$ cat config.mk
export PLATFORM = asap7
export DESIGN_NAME = bubble_page_seq
export DESIGN_NICKNAME = d
export VERILOG_FILES = /design/src/rtl/bubble_page_seq_pkg.sv /design/src/rtl/bubble_page_seq_pos.sv /design/src/rtl/bubble_page_seq.sv
export SDC_FILE = /design/constraint.sdc
export NUM_CORES = 1
export LEC_CHECK = 0
export BUFFER_PORTS_ARGS = -buffer_cell BUFx2_ASAP7_75t_R
export CORE_MARGIN = 1
export CORE_UTILIZATION = 58
export CORNER = BC
export DETAILED_ROUTE_END_ITERATION = 8
export GPL_TIMING_DRIVEN = 0
export HOLD_SLACK_MARGIN = 5.0
export PLACE_DENSITY = 0.95
export SLEW_MARGIN = 10
export SYNTH_ARGS = -nofsm -noshare
export SYNTH_HDL_FRONTEND = slang
export SYNTH_SLANG_ARGS = --single-unit
$ cat constraint.sdc
# times in ps, capacitances in fF
create_clock -name i_MCLK -period 592 [get_ports i_MCLK]
set_input_delay 118.4 -clock i_MCLK [delete_from_list [all_inputs] [get_ports i_MCLK]]
set_output_delay 118.4 -clock i_MCLK [all_outputs]
set_load 10 [all_outputs]
$ cat src/rtl/bubble_page_seq_pkg.sv
// Shared types and constants for the bubble page-access sequencer.
// Rotation phase indices refer to bits of the one-hot-low 20-phase rotation bus.
package bubble_seq_pkg;

    typedef enum logic [2:0] {
        IDLE,
        START,
        SEEK,
        ACCESS,
        STOP,
        DONE
    } seq_state_t;

    localparam int ROT_BOUNDARY = 19;
    localparam int ROT_ALIGN    = 0;

    localparam int DEF_PGW   = 12;
    localparam int DEF_PAGES = 2053;

endpackage

$ cat src/rtl/bubble_page_seq_pos.sv
// Absolute page position of the bubble loop: steps once per rotation boundary
// while the front-end is shifting, wraps at PAGES, and flags a match with the target.
module bubble_page_pos
    import bubble_seq_pkg::*;
#(
    parameter int PGW   = DEF_PGW,
    parameter int PAGES = DEF_PAGES
) (
    input  logic           i_MCLK,
    input  logic           i_SYS_RST,
    input  logic           i_TICK,
    input  logic           i_ROT_BND_n,
    input  logic           i_BSEN_n,
    input  logic [PGW-1:0] i_TARGET,
    output logic [PGW-1:0] o_POS,
    output logic           o_MATCH
);

    logic [PGW-1:0] pos_reg;
    logic [PGW-1:0] pos_next;

    // Compare-and-clear keeps the wrap free of any divider.
    always_comb begin
        pos_next = pos_reg;
        if (i_TICK && !i_ROT_BND_n && !i_BSEN_n) begin
            if (pos_reg == PGW'(PAGES - 1))
                pos_next = '0;
            else
                pos_next = pos_reg + 1'b1;
        end
    end

    always_ff @(posedge i_MCLK or posedge i_SYS_RST) begin
        if (i_SYS_RST)
            pos_reg <= '0;
        else
            pos_reg <= pos_next;
    end

    assign o_POS   = pos_reg;
    assign o_MATCH = (pos_reg == i_TARGET);

endmodule

$ cat src/rtl/bubble_page_seq.sv
// Page-access sequencer: starts the shift, seeks the target page, holds the
// replicate or swap strobe for ACC_ROT rotations, then stops the shift.
module bubble_page_seq
    import bubble_seq_pkg::*;
#(
    parameter int PGW       = DEF_PGW,
    parameter int PAGES     = DEF_PAGES,
    parameter int ACC_ROT   = 1,
    parameter int START_TMO = 2
) (
    input  logic           i_MCLK,
    input  logic           i_SYS_RST,
    input  logic           i_CLK2M_PCEN_n,
    input  logic [19:0]    i_ROT20_n,
    input  logic           i_BSEN_n,
    input  logic           i_CMD_REQ,
    input  logic           i_CMD_WR,
    input  logic [PGW-1:0] i_CMD_PAGE,
    output logic           o_CMD_ACK,
    output logic           o_BUSY,
    output logic           o_CNT_START,
    output logic           o_CNT_STOP,
    output logic           o_REP_START,
    output logic           o_SWAP_START,
    output logic           o_VALPG_ACC_FLAG,
    output logic [PGW-1:0] o_CUR_PAGE,
    output logic           o_DONE,
    output logic           o_ERR
);

    localparam int TMO_W = $clog2(START_TMO + 1);
    localparam logic [PGW:0] PAGES_X = PAGES[PGW:0];

    seq_state_t       state_reg, state_next;
    logic             wr_reg, wr_next;
    logic [PGW-1:0]   page_reg, page_next;
    logic [3:0]       rot_cnt_reg, rot_cnt_next;
    logic [TMO_W-1:0] tmo_cnt_reg, tmo_cnt_next;
    logic             ack_reg, ack_next;
    logic             err_reg, err_next;

    logic tick;
    logic at_boundary;
    logic at_align;
    logic shifting;
    logic page_bad;
    logic page_match;
    logic unused_rot;

    assign tick        = ~i_CLK2M_PCEN_n;
    assign at_boundary = ~i_ROT20_n[ROT_BOUNDARY];
    assign at_align    = ~i_ROT20_n[ROT_ALIGN];
    assign shifting    = ~i_BSEN_n;
    assign page_bad    = ({1'b0, i_CMD_PAGE} >= PAGES_X);
    assign unused_rot  = ^i_ROT20_n[18:1];

    bubble_page_pos #(
        .PGW   (PGW),
        .PAGES (PAGES)
    ) u_pos (
        .i_MCLK      (i_MCLK),
        .i_SYS_RST   (i_SYS_RST),
        .i_TICK      (tick),
        .i_ROT_BND_n (i_ROT20_n[ROT_BOUNDARY]),
        .i_BSEN_n    (i_BSEN_n),
        .i_TARGET    (page_reg),
        .o_POS       (o_CUR_PAGE),
        .o_MATCH     (page_match)
    );

    always_ff @(posedge i_MCLK or posedge i_SYS_RST) begin
        if (i_SYS_RST) begin
            state_reg   <= IDLE;
            wr_reg      <= 1'b0;
            page_reg    <= '0;
            rot_cnt_reg <= '0;
            tmo_cnt_reg <= '0;
            ack_reg     <= 1'b0;
            err_reg     <= 1'b0;
        end else begin
            state_reg   <= state_next;
            wr_reg      <= wr_next;
            page_reg    <= page_next;
            rot_cnt_reg <= rot_cnt_next;
            tmo_cnt_reg <= tmo_cnt_next;
            ack_reg     <= ack_next;
            err_reg     <= err_next;
        end
    end

    // Everything advances only on ticks; ack/err pulses last exactly one tick.
    always_comb begin
        state_next   = state_reg;
        wr_next      = wr_reg;
        page_next    = page_reg;
        rot_cnt_next = rot_cnt_reg;
        tmo_cnt_next = tmo_cnt_reg;
        ack_next     = ack_reg;
        err_next     = err_reg;
        if (tick) begin
            ack_next = 1'b0;
            err_next = 1'b0;
            case (state_reg)
                IDLE: begin
                    if (i_CMD_REQ) begin
                        ack_next  = 1'b1;
                        wr_next   = i_CMD_WR;
                        page_next = i_CMD_PAGE;
                        if (page_bad) begin
                            err_next = 1'b1;
                        end else begin
                            state_next   = START;
                            tmo_cnt_next = '0;
                        end
                    end
                end
                START: begin
                    if (shifting) begin
                        state_next = SEEK;
                    end else if (at_boundary) begin
                        if (tmo_cnt_reg == TMO_W'(START_TMO - 1)) begin
                            err_next   = 1'b1;
                            state_next = STOP;
                        end else begin
                            tmo_cnt_next = tmo_cnt_reg + 1'b1;
                        end
                    end
                end
                SEEK: begin
                    if (at_align && page_match) begin
                        state_next   = ACCESS;
                        rot_cnt_next = '0;
                    end
                end
                ACCESS: begin
                    if (at_boundary) begin
                        if (rot_cnt_reg == 4'(ACC_ROT - 1))
                            state_next = STOP;
                        else
                            rot_cnt_next = rot_cnt_reg + 1'b1;
                    end
                end
                STOP: begin
                    if (!shifting)
                        state_next = DONE;
                end
                DONE: begin
                    state_next = IDLE;
                end
                default: begin
                    state_next = IDLE;
                end
            endcase
        end
    end

    // Strobes decode straight from the state register so reset drops them at once.
    always_comb begin
        o_BUSY           = (state_reg != IDLE);
        o_CNT_START      = 1'b0;
        o_CNT_STOP       = 1'b0;
        o_REP_START      = 1'b0;
        o_SWAP_START     = 1'b0;
        o_VALPG_ACC_FLAG = 1'b0;
        o_DONE           = 1'b0;
        case (state_reg)
            START:  o_CNT_START = 1'b1;
            ACCESS: begin
                o_VALPG_ACC_FLAG = 1'b1;
                o_REP_START      = ~wr_reg;
                o_SWAP_START     = wr_reg;
            end
            STOP:   o_CNT_STOP = 1'b1;
            DONE:   o_DONE = 1'b1;
            default: ;
        endcase
    end

    assign o_CMD_ACK = ack_reg;
    assign o_ERR     = err_reg;

endmodule
$ cat asap7_excerpts/config.mk
# Excerpt of asap7/config.mk
# A value set with ?= is a default, which the design's own settings replace.
export DONT_USE_CELLS          = *x1p*_ASAP7* *xp*_ASAP7*
export DONT_USE_CELLS          += SDF* ICG*
export MIN_ROUTING_LAYER       ?= M2
export MIN_CLK_ROUTING_LAYER   ?= M4
export MAX_ROUTING_LAYER       ?= M7
$ cat asap7_excerpts/tech.lef
# Excerpt of asap7/lef/asap7_tech_1x_201209.lef
LAYER M1
  TYPE ROUTING ;
  DIRECTION VERTICAL ;
  PITCH 0.036 ;
  WIDTH 0.018 ;
END M1
LAYER M2
  TYPE ROUTING ;
  DIRECTION HORIZONTAL ;
  WIDTH 0.018 ;
  PITCH 0.045 0.036 ;
END M2
LAYER M3
  TYPE ROUTING ;
  DIRECTION VERTICAL ;
  PITCH 0.036 ;
  WIDTH 0.018 ;
END M3
LAYER M4
  TYPE ROUTING ;
  DIRECTION HORIZONTAL ;
  PITCH 0.048 ;
  WIDTH 0.024 ;
END M4
LAYER M5
  TYPE ROUTING ;
  DIRECTION VERTICAL ;
  PITCH 0.048 ;
  WIDTH 0.024 ;
END M5
LAYER M6
  TYPE ROUTING ;
  DIRECTION HORIZONTAL ;
  PITCH 0.064 ;
  WIDTH 0.032 ;
END M6
LAYER M7
  TYPE ROUTING ;
  DIRECTION VERTICAL ;
  PITCH 0.064 ;
  WIDTH 0.032 ;
  TYPE ROUTING ;
  DIRECTION VERTICAL ;
END M7
# Excerpt of asap7/lef/asap7sc7p5t_28_R_1x_220121a.lef
SITE asap7sc7p5t
  CLASS CORE ;
  SIZE 0.054 BY 0.270 ;
END asap7sc7p5t
$ cat asap7_excerpts/setRC.tcl
# Excerpt of asap7/setRC.tcl
# kohm/um and fF/um, for estimates until the routed wires are extracted.
set_layer_rc -layer M2 -resistance 4.62311E-02 -capacitance 1.84542E-01
set_layer_rc -layer M3 -resistance 3.63251E-02 -capacitance 1.53955E-01
set_layer_rc -layer M4 -resistance 2.03083E-02 -capacitance 1.89434E-01
set_layer_rc -layer M5 -resistance 1.93005E-02 -capacitance 1.71593E-01
set_layer_rc -layer M6 -resistance 1.18619E-02 -capacitance 1.76146E-01
set_layer_rc -layer M7 -resistance 1.25311E-02 -capacitance 1.47030E-01
set_wire_rc -signal -resistance 3.23151E-02 -capacitance 1.73323E-01
set_wire_rc -clock -resistance 5.13971E-02 -capacitance 1.44549E-01
$ cat asap7_excerpts/cells.lib
/* An excerpt, not the whole library; the values are those that the flow read. Cells: for some kinds
   of gate, the type with the most instances after synthesis of run 1. Some cells of the worst setup
   path after layout of run 1 are included. Delay tables are given for some arcs of that path, cut
   to the rows and columns near its slews and loads. The other tables are samples, cut to their
   first index points. Units and nominal conditions, the same in each file, are given once.
   Everything else is left out. */
/* asap7/lib/NLDM/asap7sc7p5t_INVBUF_RVT_FF_nldm_220122.lib.gz */
library (asap7sc7p5t_INVBUF_RVT_FF_nldm_211120) {
  delay_model : table_lookup;
  capacitive_load_unit (1,ff);
  leakage_power_unit : "1pW";
  time_unit : "1ps";
  voltage_unit : "1V";
  input_threshold_pct_fall : 50;
  input_threshold_pct_rise : 50;
  nom_temperature : 0;
  nom_voltage : 0.77;
  output_threshold_pct_fall : 50;
  output_threshold_pct_rise : 50;
  slew_lower_threshold_pct_fall : 10;
  slew_lower_threshold_pct_rise : 10;
  slew_upper_threshold_pct_fall : 90;
  slew_upper_threshold_pct_rise : 90;
  operating_conditions (PVT_0P77V_0C) {
    process : 1;
    temperature : 0;
    voltage : 0.77;
  }
  lu_table_template (delay_template_7x7_x1) {
    variable_1 : input_net_transition;
    variable_2 : total_output_net_capacitance;
  }
  cell (BUFx2_ASAP7_75t_R) {
    area : 0.0729;
    pin (Y) {
      direction : output;
      function : "A";
      max_capacitance : 92.16;
      timing () {
        related_pin : "A";
        timing_sense : positive_unate;
        timing_type : combinational;
        cell_rise (delay_template_7x7_x1) {
          index_1 ("5, 10, 20");
          index_2 ("5.76, 11.52, 23.04");
          values ( \
            "19.2469, 27.0069, 42.2618", \
            "20.7855, 28.5441, 43.7948", \
            "23.4934, 31.2509, 46.5124" \
          );
        }
      }
    }
    pin (A) {
      direction : input;
      capacitance : 0.577042;
    }
  }
  cell (INVx1_ASAP7_75t_R) {
    area : 0.04374;
    leakage_power () {
      value : 32.6162;
    }
    pin (Y) {
      direction : output;
      function : "!A";
      max_capacitance : 46.08;
      timing () {
        related_pin : "A";
        timing_sense : negative_unate;
        timing_type : combinational;
        cell_rise (delay_template_7x7_x1) {
          index_1 ("20, 40, 80");
          index_2 ("1.44, 2.88, 5.76");
          values ( \
            "11.5546, 16.0743, 23.6779", \
            "15.3862, 21.4407, 30.6086", \
            "20.7902, 28.861, 41.2033" \
          );
        }
      }
    }
    pin (A) {
      direction : input;
      capacitance : 0.683716;
    }
  }
}
/* asap7/lib/NLDM/asap7sc7p5t_OA_RVT_FF_nldm_211120.lib.gz */
library (asap7sc7p5t_OA_RVT_FF_nldm_211120) {
  cell (OA21x2_ASAP7_75t_R) {
    area : 0.10206;
    leakage_power () {
      value : 118.393;
    }
    pin (Y) {
      direction : output;
      function : "(A1 * B) + (A2 * B)";
      max_capacitance : 92.16;
    }
    pin (A1) {
      direction : input;
      capacitance : 0.618357;
    }
    pin (A2) {
      direction : input;
      capacitance : 0.64849;
    }
    pin (B) {
      direction : input;
      capacitance : 0.636321;
    }
  }
}
/* asap7/lib/NLDM/asap7sc7p5t_SIMPLE_RVT_FF_nldm_211120.lib.gz */
library (asap7sc7p5t_SIMPLE_RVT_FF_nldm_250407) {
  lu_table_template (delay_template_7x7) {
    variable_1 : input_net_transition;
    variable_2 : total_output_net_capacitance;
  }
  cell (AND2x2_ASAP7_75t_R) {
    area : 0.08748;
    pin (Y) {
      direction : output;
      function : "(A * B)";
      max_capacitance : 92.16;
      timing () {
        related_pin : "B";
        timing_sense : positive_unate;
        timing_type : combinational;
        cell_rise (delay_template_7x7) {
          index_1 ("20, 40, 80");
          index_2 ("1.44, 2.88, 5.76");
          values ( \
            "18.674, 21.1732, 25.5252", \
            "22.2, 24.7497, 29.1523", \
            "26.787, 29.3834, 33.8191" \
          );
        }
      }
    }
    pin (A) {
      direction : input;
      capacitance : 0.565527;
    }
    pin (B) {
      direction : input;
      capacitance : 0.577011;
    }
  }
  cell (NAND2x1_ASAP7_75t_R) {
    area : 0.08748;
    cell_leakage_power : 73.0228;
    leakage_power () {
      value : 73.0228;
    }
    pin (Y) {
      direction : output;
      function : "(!A) + (!B)";
      max_capacitance : 46.08;
    }
    pin (A) {
      direction : input;
      capacitance : 1.07898;
    }
    pin (B) {
      direction : input;
      capacitance : 1.08055;
    }
  }
  cell (XNOR2x2_ASAP7_75t_R) {
    area : 0.16038;
    cell_leakage_power : 154.365;
    leakage_power () {
      value : 154.365;
    }
    pin (Y) {
      direction : output;
      function : "(A * B) + (!A * !B)";
      max_capacitance : 92.16;
    }
    pin (A) {
      direction : input;
      capacitance : 1.08224;
    }
    pin (B) {
      direction : input;
      capacitance : 1.01434;
    }
  }
}
/* asap7/lib/NLDM/asap7sc7p5t_SEQ_RVT_FF_nldm_220123.lib */
library (asap7sc7p5t_SEQ_RVT_FF_nldm_220123) {
  lu_table_template (delay_template_7x7) {
    variable_1 : input_net_transition;
    variable_2 : total_output_net_capacitance;
  }
  power_lut_template (passive_power_template_7x1) {
    variable_1 : input_transition_time;
  }
  cell (DFFASRHQNx1_ASAP7_75t_R) {
    area : 0.37908;
    leakage_power () {
      value : 190.671;
    }
    pin (QN) {
      direction : output;
      function : "IQN";
      max_capacitance : 46.08;
      timing () {
        related_pin : "CLK";
        timing_sense : non_unate;
        timing_type : rising_edge;
        cell_fall (delay_template_7x7) {
          index_1 ("20, 40");
          index_2 ("0.72, 1.44");
          values ( \
            "40.8568, 44.7739", \
            "45.0069, 48.9207" \
          );
        }
      }
    }
    pin (CLK) {
      direction : input;
      capacitance : 0.503152;
      internal_power () {
        when : "(!D * !RESETN * !SETN * !QN)";
        rise_power (passive_power_template_7x1) {
          index_1 ("5, 10");
          values ( \
            "0.3345, 0.32966" \
          );
        }
      }
    }
    pin (D) {
      direction : input;
      capacitance : 0.623429;
    }
    pin (RESETN) {
      direction : input;
      capacitance : 0.802909;
    }
    pin (SETN) {
      direction : input;
      capacitance : 1.16446;
    }
    ff (IQN,IQNN) {
      clear : "!SETN";
      clocked_on : "CLK";
      next_state : "!D";
      preset : "!RESETN";
    }
  }
}
# The excerpt's cells in the synthesized netlist of run 1
[synth_cell_usage]
columns = ["cell_type", "count", "total_area_um2"]
rows = [
  ["DFFASRHQNx1", 36, 13.647],
  ["INVx1", 32, 1.400],
  ["OA21x2", 21, 2.143],
  ["NAND2x1", 16, 1.400],
  ["XNOR2x2", 15, 2.406],
  ["AND2x2", 9, 0.787],
  ["BUFx2", 7, 0.510],
  ["types not in the excerpt (19)", 80, 8.077],
  ["all cells", 216, 30.370],
]

# Slew, load and delay along the final worst setup path of run 1
# Loads are pin plus wire capacitance. Wire resistance can move a delay away from a plain table lookup.
[layout_path_start]
path_type = "reg2out"
launch_clock_arrival_ps = 37.1
[layout_path_arcs]
columns = ["cell_type", "pins", "edge_in_out", "wire_delay_in_ps", "input_transition_ps", "fanout", "output_load_fF", "arc_delay_ps"]
rows = [
  ["DFFASRHQNx1", "CLK to QN", "rise to fall", 0.0, 23.3, 1, 0.69, 41.3],
  ["BUFx2", "A to Y", "fall to fall", 0.1, 13.9, 10, 8.21, 24.9],
  ["INVx1", "A to Y", "fall to rise", 0.4, 24.6, 5, 3.50, 19.0],
  ["AND3x1", "C to Y", "rise to rise", 0.1, 26.3, 1, 0.59, 19.1],
  ["BUFx2", "A to Y", "rise to rise", 0.0, 8.6, 9, 8.77, 24.1],
  ["AND2x2", "B to Y", "rise to rise", 0.8, 30.0, 1, 0.85, 19.4],
  ["BUFx2", "A to Y", "rise to rise", 0.1, 7.2, 1, 10.29, 25.5],
]
[layout_path_end]
t_arrival_ps = 212.8
required_time_ps = 473.6
setup_slack_ps = 260.8

==> results of run 1 <==
==> layout make-up <==
| type | count | area [µm²] |
|---|---|---|
| Tie cell | 36 | 1.57 |
| Multi-Input combinational cell | 140 | 14.8 |
| Inverter | 32 | 1.40 |
| Buffer | 7 | 0.510 |
| Fill cell | 255 | 13.4 |
| Tap cell | 52 | 1.52 |
| Timing Repair Buffer | 40 | 2.92 |
| Clock buffer | 7 | 0.671 |
| Sequential cell | 36 | 13.6 |
==> metrics by stage <==
step / cell area [µm²] / utilization (%) / std cells / hold slack, ps
after floorplan: 31.9 / - / 251 / 37.6
after global placement: 36.3 / 72.1 / 343 / 38.9
after detailed placement: 36.3 / 72.1 / 343 / 39.5
after CTS: 37.0 / 73.4 / 350 / 40.1
after global routing: 37.0 / 73.4 / 350 / 41.1
final: 37.0 / 73.4 / 350 / 39.6
==> final timing paths <==
check / end / cells after the start / start
max in group asynchronous: u_pos.o_POS[2]$_DFFE_PP0P_ / 2 / i_SYS_RST
max reg2reg: u_pos.o_POS[11]$_DFFE_PP0P_ / 5 / u_pos.o_POS[1]$_DFFE_PP0P_
min in group asynchronous: state_reg[2]$_DFFE_PP0P_ / 2 / i_SYS_RST
max: o_SWAP_START / 6 / state_reg[0]$_DFFE_PP0P_
min reg2reg: tmo_cnt_reg[1]$_DFFE_PP0P_ / 1 / tmo_cnt_reg[1]$_DFFE_PP0P_
min: tmo_cnt_reg[1]$_DFFE_PP0P_ / 1 / tmo_cnt_reg[1]$_DFFE_PP0P_
==> power groups by stage <==
stage	clock network (mW)	registers (mW)	logic, mW
after global placement	0	0.173	0.245
final	0.0539	0.172	0.249
after global routing	0.0571	0.174	0.257
after CTS	0.0547	0.171	0.249
after detailed placement	0	0.174	0.248
after floorplan	0	0.168	0.217
==> synth_stat cells <==
library cell	n
AND4x1	7
AOI21x1	2
NOR2x1	6
AND2x2	9
OR3x1	8
OR2x2	2
BUFx2	7
XNOR2x2	15
OA21x2	21
OA211x2	1
AO21x1	9
TIEHIx1	1
AO22x1	1
OAI21x1	10
NAND2x1	16
OR5x1	2
XNOR2x1	1
OR4x1	12
INVx1	32
AO221x1	1
OR3x2	1
AO32x1	1
AND5x1	2
DFFASRHQNx1	36
AOI22x1	2
AND3x1	11
==> metal layers <==
metal  share of wire [%]  global-route usage [%]
M4                    12                    3.52
M2                    33                    18.6
M3                    51                    16.6
M6                     0                       0
M7                     0                       0
M5                   3.8                    3.08
==> cell families (layout without fill, tap and decap cells) <==
logic type,after synthesis,in the layout,share of synthesized area [%]
simple gates,76,76,23.2
xor+xnor,16,16,8.50
compound gates,48,48,16.9
other cells,1,36,0.144
buf+inv,39,86,6.29
flops,36,36,44.9
==> summary.md, run 1 <==
| Metric | Value |
|---|---|
| Outcome | complete, no violations |
| Initial core utilization | 60.2% |
| Net switching power figure | 200 µW |
| Post-detail-place hpwl | 449 µm |
| Pwr dens | 12800 nW/µm² |
| Clock Root Buffer | BUFx2 |
| Flop pwr share | 36.2% |
| Die Footprint | 85.3 µm² |
| Post-synth cell types | 26 |
| Initial drt markers | 53 |
| HP Class | reg2reg |
| Least-Margin Pin Slew | 224 ps |
| Synth top area cells | DFFASRHQNx1, XNOR2x2, OA21x2 |
| Slew Limit Fails | 0 |
| Setup tns final | 0 ps |
| GR Util All Layers | 8.53% |
| H-tree depth | 2 |
| Global-route wire length before repair | 935 µm |
| Max_slew headroom | 30.0% |
| Setup Fix Bufs, Post-CTS | 0 |
| Largest stage delay on the critical path | 41 ps |
| Gate power share | 52.5% |
| WS Path Type | reg2out |
| CTS tree | done |
| Final Hold Vio Count | 0 |
| Drt pass-1 iters | 3 |
| Worst Path Buf+Inv | 4 |
| # clock sinks | 36 |
| RePlAce Congestion | 0.526 |
| Critical path peak fanout | 10 |
| # rows | 26 |
| Most frequent cells in the layout | BUFx2, DFFASRHQNx1, TIEHIx1 |
| Post-synthesis sequential area ratio | 44.9% |
| # DRC | 0 |
| M4 wire length | 69 µm |
| Cts repair resizes | 0 |
| Tmin final | 331 ps |
| Leak | 19.1 nW |
| Reg clk slew, reported paths | 23 ps |
| Vias post-DR | 2283 |
| Vias in the first global route | 2049 |
| Slowest CP cell | DFFASRHQNx1 |
| CTS buffer count | 5 |
| Synth area leader | DFFASRHQNx1 |
| RSZ-0062 raised after global routing | no |
| CP Launch Type | register |
| Fmax | 3020 MHz |
| Port Buffers | 40 |
| Crit end category | output port |
| Wire length on M2 | 191 µm |
| DRT antenna net count | 0 |
| Num ports | 59 |
| Clock skew | 3.27 ps |
| Layout Nets | 336 |
| Maxcap violations | 0 |
| Number of storage elements in the synthesis netlist | 36 |
| Syn-to-layout area delta | 21.8% |
| Core Area | 50.4 µm² |
| VDD IR max | 2.81 mV |
| Worst EP arrival | 213 ps |
| Worst-path cell chain | BUFx2, INVx1, AND3x1, BUFx2, AND2x2, BUFx2 |
| ANT cells | 0 |
| Worst-Skew Late Latency | 38 ps |
| Pin count of the biggest net entering global routing | 37 |
| Most common cell after layout, fill and taps aside | BUFx2 |
| CP top delay family | buffers and inverters |
| Mean routed wirelength per cell | 1.64 µm |
| Internal power | 274 µW |
| Chip width | 9.24 µm |
| GRT Residual Overflow | 0 |
| Worst R2R Setup Slack | 367 ps |
| Yosys warns | 1 |
| Number of vias per cell | 6.52 |
| WP data required | 474 ps |
| Pre-CTS setup slack | 255 ps |
| Syn_area_per_cell | 0.141 µm² |
| Die Y | 9.24 µm |
| M3 Wirelength | 291 µm |
| # hold bufs at CTS | 0 |
| CP dominant cell by count | BUFx2 |
| Tcrit/Tclk final | 55.9% |
| Fraction of layout cells with a size suffix above 1 | 34.6% |
| Top-area cell type share of the netlist area | 44.9% |
| Total power | 474 µW |
| Net Sw Frac | 42.2% |
| CTS Buffer Depth | 2 |
| Count of final setup violators | 0 |
| Post-synthesis cell count | 216 |
| Final wirelength | 575 µm |
| Post-route worst setup slack | 261 ps |
| Mapped cell area | 30.4 µm² |
| Clk pwr share | 11.4% |
No activity file was read; power rests on OpenSTA's default activity.
==> run 2, diff against run 1 <==
Settings changed: ABC_AREA set to 1, CORE_UTILIZATION 58 to 50, PLACE_DENSITY 0.95 to 0.87.
Clock period 592 ps to 270 ps, I/O delays scaled along.
==> summary.md, run 2 <==
| Metric | Value |
|---|---|
| Num ports | 59 (unchanged) |
| Leak | 22.2 nW (was 19.1 nW) |
| Post-synthesis cell count | 272 (was 216) |
| Post-detail-place hpwl | 511 µm (was 449 µm) |
| Post-synthesis sequential area ratio | 37.9% (was 44.9%) |
| Fin cells | 417 (was 350) |
| RePlAce Congestion | 0.567 (was 0.526) |
| Worst Setup SP | state_reg[1]$_DFFE_PP0P_ (was state_reg[0]$_DFFE_PP0P_) |
| Hold Path Origin | i_CMD_WR (was tmo_cnt_reg[1]$_DFFE_PP0P_) |
| Fmax | 3960 MHz |
| Critical R2R Capture | rot_cnt_reg[2]$_DFFE_PP0P_ (was u_pos.o_POS[11]$_DFFE_PP0P_) |
| Mean routed wirelength per cell | 1.51 µm (was 1.64 µm) |
| Core Area | 70.5 µm² (was 50.4 µm²) |
| GR Util All Layers | 7.37% (was 8.53%) |
| CTS tree | done (unchanged) |
| WP data required | 216 ps (was 474 ps) |
| Syn-to-layout area delta | 19.0% (was 21.8%) |
| Vias post-DR | 2503 (was 2283) |
| Worst-Skew Late Latency | 40 ps (was 38 ps) |
| CP Launch Type | register (unchanged) |
| Vias in the first global route | 2354 (was 2049) |
| # rows | 31 (was 26) |
| Post-synth top cells | NOR2x1, DFFASRHQNx1, INVx1, NAND2x1, AO21x1 (was DFFASRHQNx1, INVx1, OA21x2, NAND2x1, XNOR2x2) |
| Final wirelength | 630 µm (was 575 µm) |
| Global-route wire length before repair | 1060 µm (was 935 µm) |
| Final Hold Vio Count | 0 (unchanged) |
| # hold bufs at CTS | 0 (unchanged) |
| Number of storage elements in the synthesis netlist | 36 (unchanged) |
| Setup crit end | o_SWAP_START (unchanged) |
| Pwr dens | 27000 nW/µm² (was 12800 nW/µm²) |
| Initial drt markers | 37 (was 53) |
| Drt pass-1 iters | 2 (was 3) |
| Setup tns final | 0 ps (unchanged) |
| Initial core utilization | 51.0% (was 60.2%) |
| Top_reg_cell synth | DFFASRHQNx1 (unchanged) |
| Tcrit/Tclk final | 93.5% |
| Outcome | complete, no violations (unchanged) |
| Port Buffers | 40 (unchanged) |
| Reg-to-Reg Start | state_reg[1]$_DFFE_PP0P_ (was u_pos.o_POS[1]$_DFFE_PP0P_) |
| Yosys warns | 1 (unchanged) |
| Critical path peak fanout | 7 (was 10) |
| WS Path Type | reg2out (unchanged) |
| Pin count of the biggest net entering global routing | 37 (unchanged) |
| Slew Limit Fails | 0 (unchanged) |
| ANT cells | 0 (unchanged) |
| Maxcap violations | 0 (unchanged) |
| Number of vias per cell | 6.00 (was 6.52) |
| Most frequent cells in the layout | BUFx2, NOR2x1, DFFASRHQNx1, TIEHIx1, INVx1 (was BUFx2, DFFASRHQNx1, TIEHIx1) |
| CTS Buffer Depth | 2 (unchanged) |
| Worst R2R Setup Slack | 53 ps (was 367 ps) |
| DRT antenna net count | 0 (unchanged) |
| Clock Root Buffer | BUFx2 (unchanged) |
| H-tree depth | 2 (unchanged) |
| Final core occ | 60.7% (was 73.4%) |
| VDD IR max | 4.86 mV (was 2.81 mV) |
| Synth area leader | DFFASRHQNx1 (unchanged) |
| # DRC | 0 (unchanged) |
| Clock skew | 3.82 ps (was 3.27 ps) |
| Tmin final | 252 ps |
| # clock sinks | 36 (unchanged) |
| Layout Nets | 392 (was 336) |
| CTS buffer count | 5 (unchanged) |
| Least-Margin Pin Slew | 221 ps (was 224 ps) |
| Synth top area cells | DFFASRHQNx1, NOR2x1, NAND2x1 (was DFFASRHQNx1, XNOR2x2, OA21x2) |
| Finished Cell Area | 42.8 µm² (was 37.0 µm²) |
| Die Y | 10.5 µm (was 9.24 µm) |
| M4 wire length | 61 µm (was 69 µm) |
| Die Footprint | 110 µm² (was 85.3 µm²) |
| Most frequent cell after synthesis | NOR2x1 (was DFFASRHQNx1) |
| HP Class | in2reg (was reg2reg) |
| Chip width | 10.5 µm (was 9.24 µm) |
| DP Area | 42.2 µm² (was 36.3 µm²) |
| Mapped cell area | 36.0 µm² (was 30.4 µm²) |
| Syn_area_per_cell | 0.132 µm² (was 0.141 µm²) |
| Wire length on M2 | 225 µm (was 191 µm) |
| Post-synth ARST share | 100% (unchanged) |
| Filler cell count | 364 (was 255) |
| RSZ-0062 raised after global routing | no (unchanged) |
| GRT Residual Overflow | 0 (unchanged) |
| Top-area cell type share of the netlist area | 37.9% (was 44.9%) |
| Reg clk slew, reported paths | 27 ps (was 23 ps) |
| Hold path cells | 2 (was 1) |
| Fraction of layout cells with a size suffix above 1 | 29.3% (was 34.6%) |
| Placed Cells | 409 (was 343) |
| Setup Fix Bufs, Post-CTS | 0 (unchanged) |
| Max_slew headroom | 30.9% (was 30.0%) |
| Post-synth cell types | 33 (was 26) |
| FF-to-FF path depth | 9 (was 5) |
| Count of final setup violators | 0 (unchanged) |
| Hold Slack | 24.9 ps (was 39.6 ps) |
| Cts repair resizes | 0 (unchanged) |
| Worst EP arrival | 198 ps (was 213 ps) |
| Most common cell after layout, fill and taps aside | BUFx2 (unchanged) |
| Crit end category | output port (unchanged) |
| M3 Wirelength | 316 µm (was 291 µm) |
run 2: worst min-delay path by stage:
| stage | slack, ps | end |
|---|---|---|
| 2_1_floorplan | 39 | o_ERR$_DFFE_PP0N_ |
| 3_3_place_gp | 40 | o_ERR$_DFFE_PP0N_ |
| 3_5_place_dp | 41 | o_ERR$_DFFE_PP0N_ |
| 4_1_cts | 24 | wr_reg$_DFFE_PP0P_ |
| 5_1_grt | 23 | wr_reg$_DFFE_PP0P_ |
| 6_report | 25 | wr_reg$_DFFE_PP0P_ |
run 2: worst max-delay path: stages, from the launching register on:
cell,delay (ps)
DFFASRHQNx1,62
INVx2,16
AND3x1,22
BUFx6f,16
INVx4,7
NOR2x1,7
BUFx2,26
run 2: stage by stage:
stage / total power [mW] / worst slack (ps)
floorplan: 0.974 / 52.5
detailed placement: 1.06 / 49.7
CTS: 1.16 / 17.8
global route: 1.20 / 10.1
finish: 1.16 / 17.6
global placement: 1.05 / 50.7
run 2: final cells by class:
| type | instances | area, µm² | share of cell area [%] |
|---|---|---|---|
| inverter | 44 | 2.25 | 5.24 |
| multi-input combinational | 182 | 19.2 | 44.8 |
| tap | 62 | 1.81 | 4.22 |
| clock inverter | 3 | 0.219 | 0.511 |
| timing repair buffer | 40 | 2.92 | 6.81 |
| clock buffer | 5 | 0.365 | 0.851 |
| buffer | 9 | 0.846 | 1.97 |
| sequential | 36 | 13.6 | 31.9 |
| tie | 36 | 1.57 | 3.68 |
run 2: power by group:
group          switching, mW  internal (mW)  total, mW
Sequential            0.0873          0.272      0.359
Clock                 0.0734         0.0314      0.105
Combinational          0.414          0.280      0.694
Total                  0.575          0.583       1.16
run 2: kinds of logic after synthesis:
family,share of synthesized area (%)
AO/OA/AOI/OAI,15.4
buffers and inverters,8.59
other,0.122
XOR/XNOR,6.24
AND/OR/NAND/NOR,31.8
flip-flops,37.9
run 2: layer usage:
layer / track usage (%) / share of wire (%)
M2: 16.9 / 36
M3: 14.5 / 50
M4: 2.13 / 9.7
M5: 2.52 / 4.3
M6: 0 / 0
M7: 0 / 0
==> run 3, diff against run 2 <==
Settings changed: CORE_UTILIZATION 50 to 52, CTS_BUF_LIST set to BUFx2_ASAP7_75t_R BUFx4_ASAP7_75t_R BUFx8_ASAP7_75t_R, PLACE_DENSITY 0.87 to not set, PLACE_DENSITY_LB_ADDON set to 0.1.
==> summary.md, run 3 (synthesis results as in run 2) <==
| Metric | Value |
|---|---|
| Total power | 1.18 mW (was 1.16 mW) |
| WP data required | 216 ps (about the same) |
| Final core occ | 64.2% (was 60.7%) |
| Critical path peak fanout | 7 (unchanged) |
| Reg-to-Reg Start | state_reg[1]$_DFFE_PP0P_ (unchanged) |
| Most frequent cells in the layout | BUFx2, NOR2x1, DFFASRHQNx1, TIEHIx1, INVx1 (unchanged) |
| Placed Cells | 407 (was 409) |
| Outcome | complete, no violations (unchanged) |
| Num ports | 59 (unchanged) |
| Crit end category | output port (unchanged) |
| Worst EP arrival | 198 ps (about the same) |
| DP Area | 42.2 µm² (about the same) |
| Layout Nets | 392 (unchanged) |
| Final wirelength | 618 µm (was 630 µm) |
| Cts repair resizes | 0 (unchanged) |
| Chip width | 10.3 µm (was 10.5 µm) |
| ANT cells | 0 (unchanged) |
| Post-route worst setup slack | 17.8 ps (was 17.6 ps) |
| HP Class | in2reg (unchanged) |
| Most common cell after layout, fill and taps aside | BUFx2 (unchanged) |
| Die Y | 10.3 µm (was 10.5 µm) |
| Pre-CTS setup slack | 51.3 ps (was 49.7 ps) |
| Vias in the first global route | 2345 (was 2354) |
| CTS buffer count | 5 (unchanged) |
| CP Launch Type | register (unchanged) |
| Vias post-DR | 2442 (was 2503) |
| Fin cells | 415 (was 417) |
| VDD IR max | 4.88 mV (was 4.86 mV) |
| Hold Slack | 25.2 ps (was 24.9 ps) |
| # DRC | 0 (unchanged) |
| Count of final setup violators | 0 (unchanged) |
| RePlAce Congestion | 0.550 (was 0.567) |
| GR Util All Layers | 7.52% (was 7.37%) |
| FF-to-FF path depth | 9 (unchanged) |
| Clock skew | 2.80 ps (was 3.82 ps) |
| Post-detail-place hpwl | 499 µm (was 511 µm) |
| Die Footprint | 106 µm² (was 110 µm²) |
| CTS tree | done (unchanged) |
| # hold bufs at CTS | 0 (unchanged) |
| DRT antenna net count | 0 (unchanged) |
| Pin count of the biggest net entering global routing | 37 (unchanged) |
| Max_slew headroom | 29.6% (was 30.9%) |
| Core Area | 66.9 µm² (was 70.5 µm²) |
| Leak | 22.4 nW (was 22.2 nW) |
| WS Path Type | reg2out (unchanged) |
| Fmax | 3960 MHz (about the same) |
| Worst-Skew Late Latency | 38 ps (was 40 ps) |
| Initial drt markers | 44 (was 37) |
| Hold Path Origin | i_CMD_WR (unchanged) |
| Reg clk slew, reported paths | 25 ps (was 27 ps) |
| Mean routed wirelength per cell | 1.49 µm (was 1.51 µm) |
| Fraction of layout cells with a size suffix above 1 | 29.3% (unchanged) |
| Worst Setup SP | state_reg[1]$_DFFE_PP0P_ (unchanged) |
| Global-route wire length before repair | 1040 µm (was 1060 µm) |
| Number of vias per cell | 5.88 (was 6.00) |
| Finished Cell Area | 43.0 µm² (was 42.8 µm²) |
| Least-Margin Pin Slew | 225 ps (was 221 ps) |
| Setup Fix Bufs, Post-CTS | 0 (unchanged) |
| Tmin final | 252 ps (about the same) |
| # clock sinks | 36 (unchanged) |
| Tcrit/Tclk final | 93.4% (was 93.5%) |
| Final Hold Vio Count | 0 (unchanged) |
| # rows | 30 (was 31) |
| CTS Buffer Depth | 2 (unchanged) |
| Initial core utilization | 53.8% (was 51.0%) |
| Drt pass-1 iters | 4 (was 2) |
| Setup tns final | 0 ps (unchanged) |
| Slew Limit Fails | 0 (unchanged) |
| Pwr dens | 27500 nW/µm² (was 27000 nW/µm²) |
| Clock Root Buffer | BUFx2 (unchanged) |
| Maxcap violations | 0 (unchanged) |
| H-tree depth | 2 (unchanged) |
| Hold path cells | 2 (unchanged) |
| Port Buffers | 40 (unchanged) |
| Syn-to-layout area delta | 19.4% (was 19.0%) |
| GRT Residual Overflow | 0 (unchanged) |
| RSZ-0062 raised after global routing | no (unchanged) |
## run 3: worst max-delay path, cell delays in order, from the launching register on
cell and delay (ps):
DFFASRHQNx1 61, INVx2 16, AND3x1 22, BUFx6f 16, INVx4 7, NOR2x1 7
BUFx2 26
## run 3: final timing paths
check,end,slack [ps]
min in group asynchronous,state_reg[0]$_DFFE_PP0P_,65
max in group asynchronous,rot_cnt_reg[1]$_DFFE_PP0P_,164
hold reg to reg,o_ERR$_DFFE_PP0N_,41
setup reg to reg,rot_cnt_reg[2]$_DFFE_PP0P_,54
setup / recovery,o_SWAP_START,18
hold / removal,wr_reg$_DFFE_PP0P_,25
## run 3: area by class of cell
class	instances	area, µm²
fillers	399	24.0
multi-input cells	182	19.2
flip-flops and latches	36	13.6
repair buffers	40	2.92
inverters	44	2.25
well taps	60	1.75
tie cells	36	1.57
plain buffers	9	0.846
clock buffers	7	0.714
clock inverters	1	0.0729
## run 3: power by group
part / switching (mW) / internal (mW)
clock network: 0.0684 / 0.0603
registers: 0.0870 / 0.272
logic: 0.414 / 0.280
total: 0.569 / 0.612
## run 3: layer usage
metal,vias up,wire length (µm),global-route usage [%],share of wire [%]
M6,0,0,0,0
M1,985,-,-,-
M7,-,0,0,0
M5,0,24,2.53,3.9
M2,1320,255,17.3,41
M3,107,294,14.5,48
M4,30,42,2.43,6.8
